$ cat src/rtl/hazard_ctrl.sv
`default_nettype none
// +--------------------------------------------------------------------------+
// | hazard_ctrl : forwarding select, load-use stall and branch-penalty FSM.  |
// | Optional HAZARD_STATS_EN adds saturating stall counters.  Rev 1.0        |
// +--------------------------------------------------------------------------+
module hazard_ctrl #(
   parameter int NFWD   = 3,
   parameter int AW     = 5,
   parameter int BR_PEN = 1
) (
   input  logic              clk,
   input  logic              rst,
   input  logic              enable,
   input  logic              dmem_wait,
   input  logic              imem_wait,
   input  logic [NFWD-1:0]   src_we,
   input  logic [NFWD*AW-1:0] src_wa,
   input  logic              ex_memread,
   input  logic [AW-1:0]     rs,
   input  logic [AW-1:0]     rt,
   input  logic              uses_rt,
   input  logic              branch_id,
   output logic              PCWrite,
   output logic              IFIDWrite,
   output logic              Hazard,
   output logic              pipe_en,
   output logic              imem_en,
   output logic [2:0]        fwd_a,
`ifdef HAZARD_STATS_EN
   output logic [15:0]       stat_lu,
   output logic [15:0]       stat_br,
   output logic [15:0]       stat_wait,
`endif
   output logic [2:0]        fwd_b
);

   typedef enum logic {RUN = 1'b0, BRANCH = 1'b1} state_t;

   state_t        state_q, state_d;
   logic [2:0]    cnt_q, cnt_d;
   logic          w_lu;
   logic          w_mem_wait;
   logic [AW-1:0] w_ex_wa;

   assign w_ex_wa    = src_wa[AW-1:0];
   assign w_mem_wait = dmem_wait | imem_wait;
   assign w_lu       = ex_memread && src_we[0] && (w_ex_wa != '0) &&
                       ((w_ex_wa == rs) || (uses_rt && (w_ex_wa == rt)));

   // Scan oldest to youngest so the youngest matching source wins.
   always_comb begin
      fwd_a = 3'd0;
      fwd_b = 3'd0;
      for (int i = NFWD - 1; i >= 0; i--) begin
         if (src_we[i] && (src_wa[i*AW +: AW] == rs) && (rs != '0))
            fwd_a = 3'(i + 1);
         if (uses_rt && src_we[i] && (src_wa[i*AW +: AW] == rt) && (rt != '0))
            fwd_b = 3'(i + 1);
      end
   end

   always_comb begin
      state_d   = state_q;
      cnt_d     = cnt_q;
      PCWrite   = 1'b0;
      IFIDWrite = 1'b0;
      pipe_en   = 1'b0;
      imem_en   = 1'b0;
      Hazard    = (state_q == BRANCH);
      if (rst) begin
         Hazard = 1'b0;
      end else if (!enable) begin
         Hazard = (state_q == BRANCH);
      end else if (w_mem_wait) begin
         imem_en = !dmem_wait;
      end else if (state_q == BRANCH) begin
         Hazard  = 1'b1;
         pipe_en = 1'b1;
         PCWrite = (cnt_q == 3'd1);
         imem_en = (cnt_q == 3'd1);
         if (cnt_q <= 3'd1) begin
            cnt_d   = 3'd0;
            state_d = RUN;
         end else begin
            cnt_d = cnt_q - 3'd1;
         end
      end else if (w_lu) begin
         Hazard  = 1'b1;
         pipe_en = 1'b1;
      end else if (branch_id) begin
         IFIDWrite = 1'b1;
         pipe_en   = 1'b1;
         state_d   = BRANCH;
         cnt_d     = 3'(BR_PEN);
      end else begin
         PCWrite   = 1'b1;
         IFIDWrite = 1'b1;
         pipe_en   = 1'b1;
         imem_en   = 1'b1;
         Hazard    = 1'b0;
      end
   end

   always_ff @(posedge clk) begin
      if (rst) begin
         state_q <= RUN;
         cnt_q   <= 3'd0;
      end else begin
         state_q <= state_d;
         cnt_q   <= cnt_d;
      end
   end

`ifdef HAZARD_STATS_EN
   logic        w_active;
   logic [15:0] stat_lu_q, stat_lu_d;
   logic [15:0] stat_br_q, stat_br_d;
   logic [15:0] stat_wait_q, stat_wait_d;

   assign w_active = !rst && enable;

   // Counters stick at all-ones instead of wrapping.
   always_comb begin
      stat_lu_d   = stat_lu_q;
      stat_br_d   = stat_br_q;
      stat_wait_d = stat_wait_q;
      if (w_active && w_mem_wait && (stat_wait_q != 16'hFFFF))
         stat_wait_d = stat_wait_q + 16'd1;
      if (w_active && !w_mem_wait && (state_q == BRANCH) && (stat_br_q != 16'hFFFF))
         stat_br_d = stat_br_q + 16'd1;
      if (w_active && !w_mem_wait && (state_q == RUN) && w_lu && (stat_lu_q != 16'hFFFF))
         stat_lu_d = stat_lu_q + 16'd1;
   end

   always_ff @(posedge clk) begin
      if (rst) begin
         stat_lu_q   <= 16'd0;
         stat_br_q   <= 16'd0;
         stat_wait_q <= 16'd0;
      end else begin
         stat_lu_q   <= stat_lu_d;
         stat_br_q   <= stat_br_d;
         stat_wait_q <= stat_wait_d;
      end
   end

   assign stat_lu   = stat_lu_q;
   assign stat_br   = stat_br_q;
   assign stat_wait = stat_wait_q;
`endif

endmodule
`default_nettype wire
$ cat config.mk
export PLATFORM = asap7
export DESIGN_NAME = hazard_ctrl
export DESIGN_NICKNAME = d
export VERILOG_FILES = /design/src/rtl/hazard_ctrl.sv
export SDC_FILE = /design/constraint.sdc
export NUM_CORES = 1
export LEC_CHECK = 0
export BUFFER_PORTS_ARGS = -buffer_cell BUFx3_ASAP7_75t_R
export CORE_MARGIN = 1.2
export CORE_UTILIZATION = 35
export CORNER = BC
export CTS_CLUSTER_DIAMETER = 10
export DETAILED_ROUTE_END_ITERATION = 7
export GPL_TIMING_DRIVEN = 0
export PLACE_DENSITY = 0.74
export SYNTH_ARGS = -nofsm -noshare
export SYNTH_HDL_FRONTEND = slang
export SYNTH_SLANG_ARGS = --single-unit
$ cat constraint.sdc
# times in ps, capacitances in fF
create_clock -name clk -period 370 [get_ports clk]
set_input_delay 18.5 -clock clk [delete_from_list [all_inputs] [get_ports clk]]
set_output_delay 18.5 -clock clk [all_outputs]
set_load 5 [all_outputs]
==> summary.md, run 1 <==
| Metric | Value |
|---|---|
| Die width | 8.34 um |
| DRC | 0 |
| Number of global-route vias before repair | 1218 |
| Register area | 1.17 um2 |
| Pwr Density | 4930 mW/mm2 |
| Hold Vio Cnt, Final | 0 |
| Resized cells post-CTS | 0 |
| CP required | 352 ps |
| Setup bufs post-CTS | 0 |
| Root buffer cell | BUFx2 |
| Ant diodes | 0 |
| Pre-CTS WS | 194 ps |
| Hold WS | 1.82 ps |
| FF-to-FF path depth | 4 |
| Synthesized area per cell | 0.119 um2 |
| Crit-path cells | NAND2x1 > OR3x1 > AND2x2 > AOI21x1 > BUFx3 |
| First-pass GRT wire length | 495 um |
| Final period util | 46.6% |
| Main flop type after synthesis | DFFHQNx1 |
| Die Span Y | 8.34 um |
| Setup TNS | 0 ps |
| Synth warn | 1 |
| Initial core utilization | 37.0% |
| Final setup margin | 197 ps |
| Synth top area cells | XOR2x2 22%, XNOR2x2 14%, DFFHQNx1 9.5% |
| Largest net degree at the start of global routing | 11 |
| Final setup viols | 0 |
| Slew Viols, Final | 0 |
| RSZ-0062 raised after global routing | no |
| Ys async rst share | 0% |
| Crit-path max cell delay | 45 ps |
| WS Path Type | reg2out |
| Hold buffers post-CTS | 0 |
| Tmin final | 173 ps |
| Crit end category | output pin |
| P_leak | 12.6 nW |
| Min-delay worst type | in2reg |
| Crit path max-delay cell type | DFFHQNx1 |
| Clock transition at the registers of the reported paths | 7 ps |
| Slew Limit Headroom | 85.5% |
| Flop and latch count out of synthesis | 4 |
| Area Growth Syn to Fin | 43.3% |
| Leading cell type in the layout, fill and taps excluded | BUFx3 |
| Global route overflow | 0 |
| Post-synth top area share | 22.1% |
| Final WL | 302 um |
| H-tree depth | 1 |
| Num rows | 21 |
| Skew final | 0.820 ps |
| I/O pins | 47 |
| DR vias | 1114 |
| Critical path launch point type | register |
| Outcome | finished, final reports clean |
| Worst EP arrival | 154 ps |
| Routed len/inst | 1.56 um |
| Cell Area, Synth | 12.3 um2 |
| Netlist cell types | 24 |
| Maxcap violations | 0 |
| Final total power | 0.0871 mW |
| Gr usage total | 5.59% |
| Via/cell ratio | 5.74 |
| Port Buffer Count | 44 |
| CTS Sinks | 4 |
| Max Clock Freq | 5.79 GHz |
| Post-synth top area cell | XOR2x2 |
| Max rail drop VDD | 2.29 mV |
| CP max FO | 4 |
| Sequential fraction of the synthesis area | 9.46% |
| Die area | 69.5 um2 |
| Antenna viol nets, final | 0 |
| Post-DP HPWL | 286 um |
| Clk Latency, worst-skew pair | 25 ps |
| Placeable Area | 33.4 um2 |
| DR iter-0 viols | 9 |
| Nets | 190 |
| Leading cell types in the layout, fill and taps excluded | 44 x BUFx3, 17 x XOR2x2, 15 x INVx1 |
| Detailed Routing Iterations Pass 1 | 2 |
| Clock Tree Buf Depth | 2 |
| Fillers | 194 |
| GPL Wtd Cong | 0.489 |
| Worst hold path cell count | 2 |
| Multi-input logic area | 10.2 um2 |
| CTS tree | built |
| Slew at the pin closest to its max-slew limit | 46.3 ps |
| Share of cells above drive strength 1 | 58.6% |
| Gate Count Post-Synth | 104 |
| CTS Buf Count | 3 |
[cells by family after synthesis]
kind of cell	share of synthesized area, %
flops	9.46
compound gates	21.4
buf+inv	7.68
xor+xnor	36.4
other cells	0.355
simple gates	24.7
[cell usage after synthesis, types with 3 or more instances]
master     n
AND2x2     3
AND4x1     4
AO21x1     4
AO32x1     3
DFFHQNx1   4
INVx1     15
NAND2x1    5
OA21x2     7
OR3x1      4
OR4x1      4
OR5x1      5
XNOR2x2   11
XOR2x2    17
[stage by stage]
| stage | instance area [um2] | instances | utilization, % |
|---|---|---|---|
| final | 17.7 | 194 | 52.9 |
| after global routing | 17.7 | 194 | 52.9 |
| after CTS | 17.7 | 194 | 52.9 |
| after detailed placement | 17.5 | 191 | 52.3 |
| after global placement | 17.5 | 191 | 52.3 |
| after floorplan | 12.4 | 105 | - |
[power breakdown]
group	internal [mW]	total (mW)	switching, mW
combinational	0.0324	0.0528	0.0203
sequential	0.0170	0.0173	0.000314
clock	0.0107	0.0171	0.00642
[path summary, 6_finish.rpt]
kind | startpoint | to | slack, ps
worst min-delay path | rst | cnt_q[2] | 2
worst max register to register | state_q | state_q | 236
worst max-delay path | cnt_q[1] | imem_en | 197
worst min register to register | cnt_q[2] | cnt_q[2] | 40
[critical path, delay by kind of cell (launching register included)]
family                 cells  cell delay, ps
flip-flops                 1              45
AND/OR/NAND/NOR            3              57
AO/OA/AOI/OAI              1               8
buffers and inverters      1              17
[sequential cells by signal, indices dropped and copies added, names as in the netlist]
signal   flops
cnt_q        3
state_q      1
[layout make-up]
cell class                 instances  area share, %
tie                                2          0.495
tap                               42           6.93
multi-input combinational         81           57.6
inverter                          15           3.71
buffer                             3           1.65
timing repair buffer              44           21.8
clock buffer                       3           1.24
sequential                         4           6.60
[routing by layer]
| layer | global-route usage (%) | routed length (um) |
|---|---|---|
| M2 | 9.30 | 95 |
| M3 | 11.9 | 142 |
| M4 | 2.76 | 42 |
| M5 | 3.42 | 21 |
| M6 | 0 | 0 |
| M7 | 0 | 0 |
(Power assumes the default switching activity.)
==> run 2: changes to the inputs <==
--- a/config.mk
+++ b/config.mk
@@ -12,7 +12,7 @@
 export CTS_CLUSTER_DIAMETER = 10
 export DETAILED_ROUTE_END_ITERATION = 7
 export GPL_TIMING_DRIVEN = 0
-export PLACE_DENSITY = 0.74
+export PLACE_DENSITY = 0.76
 export SYNTH_ARGS = -nofsm -noshare
 export SYNTH_HDL_FRONTEND = slang
 export SYNTH_SLANG_ARGS = --single-unit
==> constraint.sdc (replaced) <==
# times in ps, capacitances in fF
create_clock -name clk -period 155 [get_ports clk]
set_input_delay 7.75 -clock clk [delete_from_list [all_inputs] [get_ports clk]]
set_output_delay 7.75 -clock clk [all_outputs]
set_load 5 [all_outputs]
==> summary.md, run 2 (synthesized netlist as in run 1, its figures left out) <==
| Metric | Value |
|---|---|
| Logic pwr share | 60.9% (was 60.6%) |
| Antenna viol nets, final | 0 (unchanged) |
| Min-delay worst type | in2reg (unchanged) |
| Routed len/inst | 1.59 um (was 1.56 um) |
| Crit path max-delay cell type | DFFHQNx1 (unchanged) |
| Max FFs per register | 3 (unchanged) |
| DRT M2 WL | 98 um (was 95 um) |
| Crit-path cells | BUFx6f > OR3x1 > AND2x2 > AOI21x1 > BUFx3 (was NAND2x1 > OR3x1 > AND2x2 > AOI21x1 > BUFx3) |
| Number of global-route vias before repair | 1221 (was 1218) |
| Share of cells above drive strength 1 | 60.4% (was 58.6%) |
| Pwr Density | 11500 mW/mm2 (was 4930 mW/mm2) |
| Clk Latency, worst-skew pair | 25 ps (about the same) |
| Core Util, Final | 54.7% (was 52.9%) |
| CTS Sinks | 4 (unchanged) |
| Ant diodes | 0 (unchanged) |
| Clock transition at the registers of the reported paths | 8 ps (was 7 ps) |
| Tmin final | 155 ps |
| Switching power | 0.0659 mW (was 0.0270 mW) |
| Resized cells post-CTS | 0 (unchanged) |
| Die area | 69.5 um2 (unchanged) |
| H-tree depth | 1 (unchanged) |
| Placeable Area | 33.4 um2 (unchanged) |
| CP max FO | 7 (was 4) |
| Die width | 8.34 um (unchanged) |
| P_leak | 13.5 nW (was 12.6 nW) |
| Crit end category | output pin (unchanged) |
| Maxcap violations | 0 (unchanged) |
| Failing checks | negative setup slack |
| I/O pins | 47 (unchanged) |
| Num rows | 21 (unchanged) |
| Clock Tree Buf Depth | 2 (unchanged) |
| Outcome | complete, but fails checks (was finished, final reports clean) |
| Fillers | 190 (was 194) |
| Worst hold path cell count | 3 (was 2) |
| Worst EP arrival | 148 ps (was 154 ps) |
| Leading cell types in the layout, fill and taps excluded | 50 x BUFx3, 17 x XOR2x2, 15 x INVx1 (was 44 x BUFx3, 17 x XOR2x2, 15 x INVx1) |
| RR Startpoint | state_q (unchanged) |
| GPL Wtd Cong | 0.475 (was 0.489) |
| Skew final | 1.22 ps (was 0.820 ps) |
| Final setup margin | -0.308 ps (was 197 ps) |
| Cell Int Power | 0.145 mW (was 0.0601 mW) |
| Sw frac | 31.3% (was 31.0%) |
| WL M3 | 159 um (was 142 um) |
| Wire length on M4 | 44 um (was 42 um) |
| Root buffer cell | BUFx2 (unchanged) |
| Leading cell type in the layout, fill and taps excluded | BUFx3 (unchanged) |
| WS Path Type | reg2out (unchanged) |
| Max Clock Freq | 6.44 GHz |
| Initial core utilization | 37.0% (unchanged) |
| Hold endpoint | cnt_q[2] (unchanged) |
| Final setup viols | 1 (was 0) |
| Nets | 197 (was 190) |
| FF-to-FF path depth | 5 (was 4) |
| First-pass GRT wire length | 514 um (was 495 um) |
| CTS Buf Count | 3 (unchanged) |
| Hold Vio Cnt, Final | 0 (unchanged) |
| CP required | 147 ps (was 352 ps) |
| Gr usage total | 5.80% (was 5.59%) |
| Detailed Routing Iterations Pass 1 | 2 (unchanged) |
| CTS tree | built (unchanged) |
| Reg with most FFs | cnt_q (unchanged) |
| Sequential power share | 19.6% (was 19.8%) |
| DR vias | 1121 (was 1114) |
| DRC | 0 (unchanged) |
| Final WL | 319 um (was 302 um) |
| Worst R2R End | state_q (unchanged) |
| Slew Limit Headroom | 86.1% (was 85.5%) |
| Largest net degree at the start of global routing | 8 (was 11) |
| FF-to-FF setup slack | 11 ps (was 236 ps) |
| Global route overflow | 0 (unchanged) |
| Area Growth Syn to Fin | 48.1% (was 43.3%) |
| Port Buffer Count | 44 (unchanged) |
| Slew at the pin closest to its max-slew limit | 44.5 ps (was 46.3 ps) |
| RSZ-0062 raised after global routing | yes (was no) |
| # placed instances | 191 (unchanged) |
| Clock Power Share | 19.6% (about the same) |
| Critical path launch point type | register (unchanged) |
| Max rail drop VDD | 7.39 mV (was 2.29 mV) |
| Final period util | 100% |
| Hold wc startpoint | rst (unchanged) |
| Top Registers | cnt_q x3, state_q x1 (unchanged) |
| Crit-path max cell delay | 39 ps (was 45 ps) |
| DR iter-0 viols | 6 (was 9) |
| Post-route insts no fill | 201 (was 194) |
| Post-DP HPWL | 287 um (was 286 um) |
| Via/cell ratio | 5.58 (was 5.74) |
| Die Span Y | 8.34 um (unchanged) |
| Slew Viols, Final | 0 (unchanged) |
## run 2: worst max-delay path by stage
stage | from | end | slack [ps]
after floorplan | rt[2] | state_q | 16
after global placement | rs[4] | state_q | -8
after detailed placement | rt[2] | state_q | -8
after CTS | state_q | imem_en | -0.8
after global routing | state_q | imem_en | -6
final | state_q | imem_en | -0.3
## run 2: cell type report
| cell class | count | area (um2) | area share [%] |
|---|---|---|---|
| multi-input combinational | 81 | 10.2 | 55.7 |
| inverter | 15 | 0.656 | 3.59 |
| clock buffer | 3 | 0.219 | 1.20 |
| sequential | 4 | 1.17 | 6.38 |
| buffer | 3 | 0.292 | 1.60 |
| tie | 2 | 0.0875 | 0.479 |
| timing repair buffer | 51 | 4.45 | 24.3 |
| tap | 42 | 1.22 | 6.70 |
## run 2: per-layer routing
metal,vias to the layer above,part of all wire (%),global-route usage (%)
M7,-,0,0
M6,0,0,0
M5,0,5.0,1.80
M4,17,14,3.90
M3,70,50,12.7
M2,561,31,9.78
M1,473,-,-
## run 2: per-stage QoR
step / setup TNS (ps) / hold WS (ps) / total power, mW / setup WS [ps] / instance area, um2
final: -0.308 / 1.71 / 0.211 / -0.308 / 18.3
after global routing: -9.90 / 2.86 / 0.218 / -5.84 / 18.3
after CTS: -0.788 / 1.70 / 0.211 / -0.788 / 18.2
after detailed placement: -8.95 / 17.1 / 0.169 / -8.09 / 17.5
after global placement: -8.22 / 16.9 / 0.167 / -8.22 / 17.5
after floorplan: 0 / 3.01 / 0.120 / 15.9 / 12.4
## run 2: what timing repair did
item | CTS | global route
hold endpoints to repair | 2 | 0
pin swaps | 2 | 2
setup buffers | 5 | 1
setup endpoints to repair | 1 | 3
hold buffers | 1 | 0
## run 2: power groups by stage
stage	Clock (mW)	Combinational [mW]	Sequential (mW)
after floorplan	0	0.0776	0.0419
after global placement	0	0.125	0.0420
after detailed placement	0	0.127	0.0420
after CTS	0.0417	0.128	0.0412
after global routing	0.0442	0.133	0.0412
final	0.0412	0.128	0.0412
## run 2: worst max-delay path, delay by kind of cell, from the launching register on
kind	cells	cell delay, ps
AO/OA/AOI/OAI	1	8
flip-flops	1	39
buffers and inverters	2	36
AND/OR/NAND/NOR	2	39
